<file path="src/rtl/ctrl_pkg.sv">
// Shared types and constants for the multi-cycle control unit that sequences data_path.
// Opcode, FSM state and instruction-class encodings plus instruction field positions.
package ctrl_pkg;

    localparam int OP_MSB  = 15;
    localparam int OP_LSB  = 12;
    localparam int RD_MSB  = 11;
    localparam int RD_LSB  = 10;
    localparam int RS_MSB  = 9;
    localparam int RS_LSB  = 8;
    localparam int IMM_MSB = 7;
    localparam int IMM_LSB = 0;

    typedef enum logic [3:0] {
        OP_NOP  = 4'h0,
        OP_ADD  = 4'h1,
        OP_SUB  = 4'h2,
        OP_AND  = 4'h3,
        OP_OR   = 4'h4,
        OP_XOR  = 4'h5,
        OP_ADDI = 4'h6,
        OP_LDR  = 4'h7,
        OP_STR  = 4'h8,
        OP_JMP  = 4'h9,
        OP_HLT  = 4'hF
    } opcode_t;

    typedef enum logic [3:0] {
        ST_IDLE    = 4'd0,
        ST_FETCH   = 4'd1,
        ST_DECODE  = 4'd2,
        ST_EXEC    = 4'd3,
        ST_WAIT_DP = 4'd4,
        ST_MEM     = 4'd5,
        ST_WB      = 4'd6,
        ST_NEXT    = 4'd7,
        ST_HALT    = 4'd8
    } state_t;

    // ADDI decodes to CLS_ALU; it differs only by alu_in_sel.
    typedef enum logic [2:0] {
        CLS_NOP = 3'd0,
        CLS_ALU = 3'd1,
        CLS_LDR = 3'd2,
        CLS_STR = 3'd3,
        CLS_JMP = 3'd4,
        CLS_HLT = 3'd5,
        CLS_ILL = 3'd6
    } cls_t;

    localparam logic [2:0] ALU_ADD = 3'b000;
    localparam logic [2:0] ALU_SUB = 3'b001;
    localparam logic [2:0] ALU_AND = 3'b010;
    localparam logic [2:0] ALU_OR  = 3'b011;
    localparam logic [2:0] ALU_XOR = 3'b100;

    localparam logic [1:0] PC_HOLD = 2'b00;
    localparam logic [1:0] PC_INC  = 2'b01;
    localparam logic [1:0] PC_LOAD = 2'b10;

endpackage

</file>
<file path="src/rtl/ctrl_unit_if.sv">
// Instruction- and data-memory buses between ctrl_unit (master) and the memories (slave).
// Handshake: req is held high until the cycle in which ack is high; that cycle completes the
// access (ack may arrive in the first req cycle), and ack while req is low is ignored.
interface ctrl_unit_if #(parameter int DWIDTH = 16);
    logic              imem_req;
    logic [7:0]        imem_addr;
    logic              imem_ack;
    logic [DWIDTH-1:0] imem_data;
    logic              dmem_req;
    logic              dmem_we;
    logic [7:0]        dmem_addr;
    logic              dmem_ack;

    modport master (
        output imem_req, imem_addr, dmem_req, dmem_we, dmem_addr,
        input  imem_ack, imem_data, dmem_ack
    );

    modport slave (
        input  imem_req, imem_addr, dmem_req, dmem_we, dmem_addr,
        output imem_ack, imem_data, dmem_ack
    );
endinterface

</file>
<file path="src/rtl/ctrl_decode.sv">
// Combinational opcode decoder: instruction class plus the data_path ALU controls.
module ctrl_decode
    import ctrl_pkg::*;
(
    input  logic [3:0] i_op,
    output cls_t       o_cls,
    output logic [2:0] o_alu_func,
    output logic       o_alu_in_sel,
    output logic       o_ldr_sel,
    output logic       o_illegal
);

    always_comb begin
        o_cls        = CLS_NOP;
        o_alu_func   = ALU_ADD;
        o_alu_in_sel = 1'b0;
        o_ldr_sel    = 1'b0;
        o_illegal    = 1'b0;
        case (i_op)
            OP_NOP:  o_cls = CLS_NOP;
            OP_ADD:  o_cls = CLS_ALU;
            OP_SUB:  begin o_cls = CLS_ALU; o_alu_func = ALU_SUB; end
            OP_AND:  begin o_cls = CLS_ALU; o_alu_func = ALU_AND; end
            OP_OR:   begin o_cls = CLS_ALU; o_alu_func = ALU_OR;  end
            OP_XOR:  begin o_cls = CLS_ALU; o_alu_func = ALU_XOR; end
            OP_ADDI: begin o_cls = CLS_ALU; o_alu_in_sel = 1'b1; end
            OP_LDR:  begin o_cls = CLS_LDR; o_ldr_sel = 1'b1; end
            OP_STR:  o_cls = CLS_STR;
            OP_JMP:  o_cls = CLS_JMP;
            OP_HLT:  o_cls = CLS_HLT;
            default: begin o_cls = CLS_ILL; o_illegal = 1'b1; end
        endcase
    end

endmodule

</file>
<file path="src/rtl/ctrl_unit.sv">
// Multi-cycle control unit: fetches and decodes 16-bit instructions, sequences data_path
// through EXEC/WAIT_DP/WB and runs the data-memory handshake for LDR/STR.
module ctrl_unit
    import ctrl_pkg::*;
#(
    parameter int DWIDTH  = 16,
    parameter int TIMEOUT = 15
) (
    input  logic              clk,
    input  logic              rst,
    input  logic              start,
    input  logic [DWIDTH-1:0] pc_in,
    ctrl_unit_if.master       bus,
    input  logic              dp_done,
    output logic              en_in,
    output logic              en_pc_pulse,
    output logic              alu_in_sel,
    output logic              ldr_sel,
    output logic [1:0]        pc_ctrl,
    output logic [1:0]        rd,
    output logic [1:0]        rs,
    output logic [3:0]        reg_en,
    output logic [2:0]        alu_func,
    output logic [7:0]        offset,
    output logic [7:0]        offset_addr,
    output logic              halted,
    output logic              error,
    output state_t            dbg_state
);

    localparam int CNT_W = $clog2(TIMEOUT + 1);

    state_t            r_state, w_next;
    logic [DWIDTH-1:0] r_ir;
    logic [CNT_W-1:0]  r_cnt;
    logic              r_error, w_set_err;
    cls_t              w_cls;
    logic              w_illegal;
    logic              w_unused_pc;

    ctrl_decode u_decode (
        .i_op        (r_ir[OP_MSB:OP_LSB]),
        .o_cls       (w_cls),
        .o_alu_func  (alu_func),
        .o_alu_in_sel(alu_in_sel),
        .o_ldr_sel   (ldr_sel),
        .o_illegal   (w_illegal)
    );

    // Decoded fields come straight off IR, so they are valid throughout DECODE and stay
    // put until the next fetch overwrites IR at the start of the following DECODE.
    assign rd            = r_ir[RD_MSB:RD_LSB];
    assign rs            = r_ir[RS_MSB:RS_LSB];
    assign offset        = r_ir[IMM_MSB:IMM_LSB];
    assign offset_addr   = r_ir[IMM_MSB:IMM_LSB];
    assign bus.dmem_addr = r_ir[IMM_MSB:IMM_LSB];
    assign bus.imem_addr = pc_in[7:0];
    assign w_unused_pc   = ^pc_in[DWIDTH-1:8];
    assign error         = r_error;
    assign dbg_state     = r_state;

    always_ff @(posedge clk or posedge rst) begin
        if (rst) r_state <= ST_IDLE;
        else     r_state <= w_next;
    end

    always_comb begin
        w_next          = r_state;
        w_set_err       = 1'b0;
        bus.imem_req    = 1'b0;
        bus.dmem_req    = 1'b0;
        bus.dmem_we     = 1'b0;
        en_in           = 1'b0;
        en_pc_pulse     = 1'b0;
        pc_ctrl         = PC_HOLD;
        reg_en          = 4'b0000;
        halted          = 1'b0;
        case (r_state)
            ST_IDLE: if (start) w_next = ST_FETCH;
            ST_FETCH: begin
                bus.imem_req = 1'b1;
                if (bus.imem_ack) w_next = ST_DECODE;
            end
            ST_DECODE: begin
                if (w_illegal) begin
                    w_next    = ST_HALT;
                    w_set_err = 1'b1;
                end else begin
                    case (w_cls)
                        CLS_ALU, CLS_STR: w_next = ST_EXEC;
                        CLS_LDR:          w_next = ST_MEM;
                        CLS_HLT:          w_next = ST_HALT;
                        default:          w_next = ST_NEXT;
                    endcase
                end
            end
            ST_EXEC: begin
                en_in  = 1'b1;
                w_next = ST_WAIT_DP;
            end
            ST_WAIT_DP: begin
                if (dp_done) begin
                    w_next = (w_cls == CLS_STR) ? ST_MEM : ST_WB;
                end else if (r_cnt == CNT_W'(TIMEOUT - 1)) begin
                    w_next    = ST_HALT;
                    w_set_err = 1'b1;
                end
            end
            ST_MEM: begin
                bus.dmem_req = 1'b1;
                bus.dmem_we  = (w_cls == CLS_STR);
                if (bus.dmem_ack) w_next = (w_cls == CLS_LDR) ? ST_WB : ST_NEXT;
            end
            ST_WB: begin
                en_in  = 1'b1;
                reg_en = 4'b0001 << rd;
                w_next = ST_NEXT;
            end
            ST_NEXT: begin
                en_pc_pulse = 1'b1;
                pc_ctrl     = (w_cls == CLS_JMP) ? PC_LOAD : PC_INC;
                w_next      = ST_FETCH;
            end
            ST_HALT: halted = 1'b1;
            default: w_next = ST_IDLE;
        endcase
    end

    always_ff @(posedge clk or posedge rst) begin
        if (rst) begin
            r_ir    <= '0;
            r_cnt   <= '0;
            r_error <= 1'b0;
        end else begin
            if (r_state == ST_FETCH && bus.imem_ack) r_ir <= bus.imem_data;
            if (r_state == ST_EXEC)         r_cnt <= '0;
            else if (r_state == ST_WAIT_DP) r_cnt <= r_cnt + 1'b1;
            if (w_set_err) r_error <= 1'b1;
        end
    end

endmodule

</file>
<file path="src/flat_wrapper.sv">
// flat-port wrapper written by rule: the top's interface ports become plain ports
module ctrl_unit_flat import ctrl_pkg::*;
#(
    parameter int DWIDTH  = 16,
    parameter int TIMEOUT = 15
)
  (clk, rst, start, pc_in, dp_done, en_in, en_pc_pulse, alu_in_sel, ldr_sel, pc_ctrl, rd, rs, reg_en, alu_func, offset, offset_addr, halted, error, dbg_state, bus_imem_req, bus_imem_addr, bus_dmem_req, bus_dmem_we, bus_dmem_addr, bus_imem_ack, bus_imem_data, bus_dmem_ack);
  ctrl_unit_if #(.DWIDTH(DWIDTH)) bus_i ();
  input  logic clk;
  input  logic rst;
  input  logic start;
  input  logic [DWIDTH-1:0] pc_in;
  input  logic dp_done;
  output logic en_in;
  output logic en_pc_pulse;
  output logic alu_in_sel;
  output logic ldr_sel;
  output logic [1:0] pc_ctrl;
  output logic [1:0] rd;
  output logic [1:0] rs;
  output logic [3:0] reg_en;
  output logic [2:0] alu_func;
  output logic [7:0] offset;
  output logic [7:0] offset_addr;
  output logic halted;
  output logic error;
  output state_t dbg_state;
  output wire logic [$bits(bus_i.imem_req)-1:0] bus_imem_req;
  output wire logic [$bits(bus_i.imem_addr)-1:0] bus_imem_addr;
  output wire logic [$bits(bus_i.dmem_req)-1:0] bus_dmem_req;
  output wire logic [$bits(bus_i.dmem_we)-1:0] bus_dmem_we;
  output wire logic [$bits(bus_i.dmem_addr)-1:0] bus_dmem_addr;
  input wire logic [$bits(bus_i.imem_ack)-1:0] bus_imem_ack;
  input wire logic [$bits(bus_i.imem_data)-1:0] bus_imem_data;
  input wire logic [$bits(bus_i.dmem_ack)-1:0] bus_dmem_ack;
  assign bus_imem_req = bus_i.imem_req;
  assign bus_imem_addr = bus_i.imem_addr;
  assign bus_dmem_req = bus_i.dmem_req;
  assign bus_dmem_we = bus_i.dmem_we;
  assign bus_dmem_addr = bus_i.dmem_addr;
  assign bus_i.imem_ack = bus_imem_ack;
  assign bus_i.imem_data = bus_imem_data;
  assign bus_i.dmem_ack = bus_dmem_ack;
  ctrl_unit #(.DWIDTH(DWIDTH), .TIMEOUT(TIMEOUT)) u_core (.clk(clk), .rst(rst), .start(start), .pc_in(pc_in), .bus(bus_i), .dp_done(dp_done), .en_in(en_in), .en_pc_pulse(en_pc_pulse), .alu_in_sel(alu_in_sel), .ldr_sel(ldr_sel), .pc_ctrl(pc_ctrl), .rd(rd), .rs(rs), .reg_en(reg_en), .alu_func(alu_func), .offset(offset), .offset_addr(offset_addr), .halted(halted), .error(error), .dbg_state(dbg_state));
endmodule
</file>
<file path="config.mk">
export PLATFORM = ihp-sg13g2
export DESIGN_NAME = ctrl_unit_flat
export DESIGN_NICKNAME = d
export VERILOG_FILES = /design/src/rtl/ctrl_pkg.sv /design/src/rtl/ctrl_unit_if.sv /design/src/rtl/ctrl_decode.sv /design/src/rtl/ctrl_unit.sv /design/src/flat_wrapper.sv
export SDC_FILE = /design/constraint.sdc
export NUM_CORES = 1
export LEC_CHECK = 0
export BUFFER_PORTS_ARGS = -buffer_cell sg13g2_buf_2
export CAP_MARGIN = 10
export CORE_MARGIN = 25
export CORE_UTILIZATION = 50
export DETAILED_ROUTE_END_ITERATION = 8
export GPL_ROUTABILITY_DRIVEN = 0
export PLACE_DENSITY = 0.87
export SLEW_MARGIN = 20
export SYNTH_ARGS = -nofsm -noshare
export SYNTH_HDL_FRONTEND = slang
export SYNTH_SLANG_ARGS = --single-unit
export TNS_END_PERCENT = 10
</file>
<file path="constraint.sdc">
create_clock -name clk -period 2.2 [get_ports clk]
set_clock_uncertainty 0.1 [all_clocks]
set_input_delay 0.33 -clock clk [delete_from_list [all_inputs] [get_ports clk]]
set_output_delay 0.33 -clock clk [all_outputs]
set_load 0.01 [all_outputs]
</file>
==> results.toml, run 1 <==
[outcome]
status = "completed"

[critical_path]
crit_top_cell = "nor2_1"
crit_buf_inv = 2
r2r_setup_slack_ns = 0.83
r2r_end = "u_core.r_ir[3]"
worst-setup-path-type = "register to output port"
endpoint_kind = "output port"
cp_max_fo = 6
crit_required_ns = 1.77
cp_cell_sequence = "buf_1 -> nand2b_1 -> nor2_1 -> nand2_1 -> nor2_1 -> buf_2"
reg2reg_depth = 6
cp.arrival_ns = 1.14
slowest_stage = "dfrbpq_1"
timing.rr.start = "u_core.dbg_state[0]"
cp_top_family = "simple AND/OR/NAND/NOR gates"
crit_path_max_incr_delay_ns = 0.22
start_kind = "register"

[clock_tree]
cts_buffer_depth = 2
htree_levels = 2
cts_resized = 0
clk_pin_slew_worst_paths_ns = 0.05
cts_root_buffer = "buf_4"
cts.sinks = 25
cts_tree = "done"
postCtsSetupBuffers = 0
insertion_delay_ns = 0.20
cts_hold_buf = 0
numCtsBuffers = 5

[finish]
antenna_cells = 0
fin_nets = 277
drive_gt1_frac = 0.333
area_growth_pct = 16.3
fin_util = 0.620

[logic_synthesis]
postSynthCellCount = 191
syn-num-nets = 229
synth.distinct_cells = 29
ys_ff_latch = 25
synth_comb_area_leader = "simple AND/OR/NAND/NOR gates"
synth_xor_area_frac = 0.0152
postSynthAreaPerCell_um2 = 15.0
synth_compound_area_frac = 0.0639
synth.mux.area_fraction = 0.101
ys_seq_area_frac = 0.427
ys_top_cells_by_area = "dfrbpq_1, buf_1, mux2_1, nor2_1, nand2b_1"
synth_top_area_frac = 0.427
yosys.area.top_type = "dfrbpq_1"
syn_area_um2 = 2870
yosysWarnings = 1
synth-simple-area-share = 0.247

[sta]
maxSlewViolCount = 0
drv_fanout = 0
rsz0062_at_grt = "false"
setup_tns_ns = 0
worstMarginPinSlew_ns = 0.270
max_slew_margin = 0.892
setup_viol = 0
finalHoldViolations = 0
fmax_ghz = 0.636
period_needed_ns = 1.57
fin_crit_sh = 0.715

[power_and_ir_drop]
ir_drop_uv = 3630
power_leakage_nw = 145
power_density_nw_per_um2 = 245

[floorplanning]
fp-row-count = 19
die_w_um = 126
core-area_um2 = 5380
nWellTaps = 0
initial_core_util = 0.533
die_height_um = 126
io_pins = 96
die_area_um2 = 15800

[global_routing]
grt_pass1_vias = 1382
grt_pass1_wl_um = 9450
antenna_found_initial = 0
grt_overflow = 0
grt_util_all_layers = 0.0547
grt_max_degree = 9

[routing]
metal4WireLength_um = 139
wl_metal2_um = 3730
antenna_left = 0
firstDrtPassIters = 4
wl_metal3_um = 2470
drt_iter0_markers = 44
drc = 0
wl_per_cell_um = 26.4
routed.top_layer = "Metal4"
vias_per_cell = 5.63
num_vias = 1351
wl_um = 6340

[min_path]
worst_hold_path.num_cells = 1
min_path_type = "register to register"
whs_endpoint = "u_core.error"
min_from = "u_core.error"

[place]
dp_hpwl_um = 5370
numPortBuffers = 71

[run]
cap_violations = 0
[cells in the final DEF, fill, tap and decap left out, types with 2 or more instances in the layout]
master,instances
nand2_1,10
a221oi_1,3
nor4_1,5
and2_1,3
and4_1,2
a21oi_1,5
nor2_1,20
a22oi_1,3
xor2_1,2
a21o_1,2
nand3_1,3
buf_2,71
nand3b_1,4
dfrbpq_1,25
inv_1,9
nor2b_1,7
o21ai_1,4
buf_1,16
nand2b_1,9
buf_4,5
nor3_1,8
mux2_1,16
[power breakdown]
group | internal (mW) | switching (mW) | total (mW)
logic | 0.0117 | 0.0103 | 0.0220
registers | 0.610 | 0.000220 | 0.610
clock network | 0.0880 | 0.0965 | 0.185
total | 0.709 | 0.107 | 0.817
[registers in the layout (all words and copies together), names as in the netlist]
register,count
u_core.dbg_state,4
u_core.error,1
u_core.r_cnt,4
u_core.r_ir,16
[through the flow]
stage	setup slack (ns)	cell area [um^2]	hold slack [ns]	instances	total power, mW
after floorplan	0.954	2870	0.189	191	0.629
after global placement	0.849	3240	0.179	232	0.640
after detailed placement	0.845	3240	0.184	232	0.641
after CTS	0.617	3330	0.199	240	0.823
after global routing	0.511	3330	0.214	240	0.840
final	0.627	3330	0.192	240	0.817
[per-layer routing]
layer	global-route usage	vias up
Metal5	0	-
Metal4	0.000883	0
Metal3	0.0764	28
Metal2	0.151	598
Metal1	-	725
[cells in the mapped netlist]
library cell and n:
nand2_1 10, nor3_1 8, nand2b_1 9, and4_1 2, and2_1 3, a22oi_1 3, nand2b_2 1, and3_1 1
nand4_1 1, o21ai_1 4, nor2_2 1, mux2_1 16, a21o_1 2, nand3_1 3, nor2b_1 7, nand2_2 1
nor2b_2 1, xnor2_1 1, a21oi_1 5, inv_1 6, nand3b_1 4, or3_1 1, nor4_1 5, xor2_1 2
dfrbpq_1 25, buf_1 43, nor2_1 20, a221oi_1 3, buf_8 3
[worst max path at each step]
stage / from / end / slack (ns) / cells after the start
after floorplan: u_core.dbg_state[0] / pc_ctrl[0] / 0.95 / 4
after global placement: u_core.dbg_state[0] / u_core.r_ir[1] / 0.85 / 6
after detailed placement: u_core.dbg_state[3] / reg_en[1] / 0.85 / 6
after CTS: u_core.dbg_state[3] / reg_en[1] / 0.62 / 6
after global routing: u_core.dbg_state[3] / reg_en[1] / 0.51 / 6
final: u_core.dbg_state[3] / reg_en[1] / 0.63 / 6
[cell type report]
type	instances	area (um^2)
repair buffers	87	760
flip-flops and latches	25	1220
inverters	6	32.7
clock buffers	5	72.6
multi-input cells	114	1230
fillers	297	2040
clock inverters	3	16.3
[logic make-up (layout without fill, tap and decap cells)]
group / count (synthesis) / in the layout
AND/OR/NAND/NOR: 78 / 78
flip-flops: 25 / 25
XOR/XNOR: 3 / 3
multiplexers: 16 / 16
buffers and inverters: 52 / 101
AO/OA/AOI/OAI: 17 / 17
No activity file was read; power rests on OpenSTA's default activity.
==> run 2, diff against run 1 <==
--- a/config.mk
+++ b/config.mk
@@ -5,13 +5,14 @@
 export SDC_FILE = /design/constraint.sdc
 export NUM_CORES = 1
 export LEC_CHECK = 0
+export ABC_AREA = 1
 export BUFFER_PORTS_ARGS = -buffer_cell sg13g2_buf_2
 export CAP_MARGIN = 10
 export CORE_MARGIN = 25
-export CORE_UTILIZATION = 50
+export CORE_UTILIZATION = 42
 export DETAILED_ROUTE_END_ITERATION = 8
 export GPL_ROUTABILITY_DRIVEN = 0
-export PLACE_DENSITY = 0.87
+export PLACE_DENSITY = 0.78
 export SLEW_MARGIN = 20
 export SYNTH_ARGS = -nofsm -noshare
 export SYNTH_HDL_FRONTEND = slang
==> constraint.sdc (replaced) <==
create_clock -name clk -period 1.3 [get_ports clk]
set_clock_uncertainty 0.1 [all_clocks]
set_input_delay 0.195 -clock clk [delete_from_list [all_inputs] [get_ports clk]]
set_output_delay 0.195 -clock clk [all_outputs]
set_load 0.01 [all_outputs]
==> run 2 against run 1 <==
  * First-iteration DRC count up 6.8%
  * Sequential power increased by 64%
  * Worst hold slack got worse by 0.11 ns
  * Critical path depth fell by 1
==> results.toml, run 2 <==
[routing]
vias_per_cell = 5.33
num_vias = 1387
firstDrtPassIters = 4
wl_um = 6190
drt_iter0_markers = 47
wl_per_cell_um = 23.8
wl_metal3_um = 2820
wl_metal2_um = 3270
drc = 0
antenna_left = 0
metal4WireLength_um = 95

[floorplanning]
die_height_um = 131
die_w_um = 131
fp-row-count = 21
initial_core_util = 0.431
die_area_um2 = 17200
nWellTaps = 0
io_pins = 96
core-area_um2 = 6400

[critical_path]
worst-setup-path-type = "register to output port"
cp_cell_sequence = "inv_2 -> nor2_2 -> nand2_2 -> nor3_1 -> buf_2"
crit_buf_inv = 2
r2r_end = "u_core.r_cnt[3]"
start_kind = "register"
crit_start = "u_core.dbg_state[2]"
cp_max_fo = 6
crit_required_ns = 1.00
endpoint_kind = "output port"
timing.rr.start = "u_core.dbg_state[2]"
r2r_setup_slack_ns = 0.09
cp.arrival_ns = 0.93
slowest_stage = "dfrbpq_2"
reg2reg_depth = 7
cp_top_family = "simple AND/OR/NAND/NOR gates"
crit_path_max_incr_delay_ns = 0.22

[global_routing]
grt_pass1_wl_um = 9010
grt_util_all_layers = 0.0476
antenna_found_initial = 0
grt_pass1_vias = 1372
grt_max_degree = 9
grt_overflow = 0

[logic_synthesis]
syn_area_um2 = 2760
synth_xor_area_frac = 0
yosys.area.top_type = "dfrbpq_1"
synth_most_common_cell = "buf_1"
synth_common_cells = "buf_1, nand2_1, nor2_1"
synth_comb_area_leader = "simple AND/OR/NAND/NOR gates"
ys.flop_type = "dfrbpq_1"
ys_ff_latch = 25
synth-simple-area-share = 0.296
yosysWarnings = 1
synth.mux.area_fraction = 0.0657
postSynthCellCount = 208
synth.distinct_cells = 21
ys_top_cells_by_area = "dfrbpq_1, buf_1, nand2_1, nor2_1, mux2_1"
synth_compound_area_frac = 0.0460
ys_seq_area_frac = 0.443
postSynthAreaPerCell_um2 = 13.3
syn-num-nets = 246
synth_top_area_frac = 0.443

[finish]
fill_cells = 397
final_common_cell = "buf_2"
top_register = "u_core.r_ir"
area_growth_pct = 20.5
drive_gt1_frac = 0.369
seqCellArea_um2 = 1230
mostFrequentLayoutCells = "buf_2, nand2_1, nor2_1"
instances_no_fill = 260
fin_nets = 297
fin_util = 0.520
antenna_cells = 0
largest_reg_flops = 16
multiInputGateArea_um2 = 1140

[sta]
finalHoldViolations = 0
fin_ws_ns = 0.0771
setup_viol = 0
worstMarginPinSlew_ns = 0.204
drv_fanout = 0
period_needed_ns = 1.22
max_slew_margin = 0.919
rsz0062_at_grt = "true"
fin_crit_sh = 0.941
setup_tns_ns = 0
fmax_ghz = 0.818
maxSlewViolCount = 0

[min_path]
min_from = "bus_imem_data[13]"
min_path_type = "input port to register"
worst_hold_path.num_cells = 3
whs_endpoint = "u_core.r_ir[13]"

[clock_tree]
cts_tree = "done"
numCtsBuffers = 5
cts.sinks = 25
cts_root_buffer = "buf_4"
insertion_delay_ns = 0.19
cts_hold_buf = 0
clk_pin_slew_worst_paths_ns = 0.05
htree_levels = 2
cts_buffer_depth = 2

[power_and_ir_drop]
ir_drop_uv = 3990
power_density_nw_per_um2 = 408
power_leakage_nw = 207

[place]
pre_cts_slack_ns = 0.164
dp_hpwl_um = 5290
numPortBuffers = 71
place_inst = 251

[outcome]
status = "completed"

[run]
cap_violations = 0
[run 2: routing by layer]
metal | global-route usage | vias to the layer above | share of wire
Metal1 | - | 753 | -
Metal2 | 0.115 | 609 | 0.53
Metal3 | 0.0793 | 25 | 0.46
Metal4 | 0 | 0 | 0.015
Metal5 | 0 | - | 0
[run 2: through the flow]
step | area (um^2) | total power, mW | hold WS, ns
after floorplan | 2760 | 1.03 | 0.175
after global placement | 3210 | 1.05 | 0.187
after detailed placement | 3210 | 1.05 | 0.193
after CTS | 3310 | 1.37 | 0.0685
after global routing | 3330 | 1.40 | 0.0721
final | 3330 | 1.36 | 0.0792
[run 2: final cells by class]
type | instances | share of cell area
Clock buffer | 5 | 0.0218
Clock inverter | 3 | 0.00491
Sequential cell | 25 | 0.370
Timing Repair Buffer | 82 | 0.223
Multi-Input combinational cell | 123 | 0.343
Inverter | 22 | 0.0376
[run 2: worst max-delay path by stage]
stage	to	slack, ns	cells past startpoint
after floorplan	u_core.r_ir[0]	0.29	7
after global placement	u_core.r_ir[8]	0.18	7
after detailed placement	u_core.r_ir[1]	0.16	7
after CTS	reg_en[1]	0.02	5
after global routing	reg_en[0]	-0.002	5
final	reg_en[1]	0.08	5
[run 2: power breakdown]
part           internal (mW)  switching [mW]
combinational         0.0216          0.0171
clock                  0.149           0.168
sequential              1.00               0
[run 2: repair_timing]
item                                    4_1_cts  5_1_grt
pin swaps                                     1        1
resized for setup                             1        5
cloned                                        0        0
endpoints found under the setup margin        5       11
setup buffers                                 1        0
[run 2: cells by family after synthesis]
kind of cell,Yosys count
buf+inv,60
flops,25
simple gates,99
mux,10
compound gates,14
[run 2: worst register-to-register path, stage by stage (launching register included)]
cell and delay (ns):
dfrbpq_2 0.22, inv_2 0.05, nor2_2 0.10, buf_1 0.15, nand2_2 0.10, nor3_2 0.16, a21oi_1 0.12, nor2_1 0.07
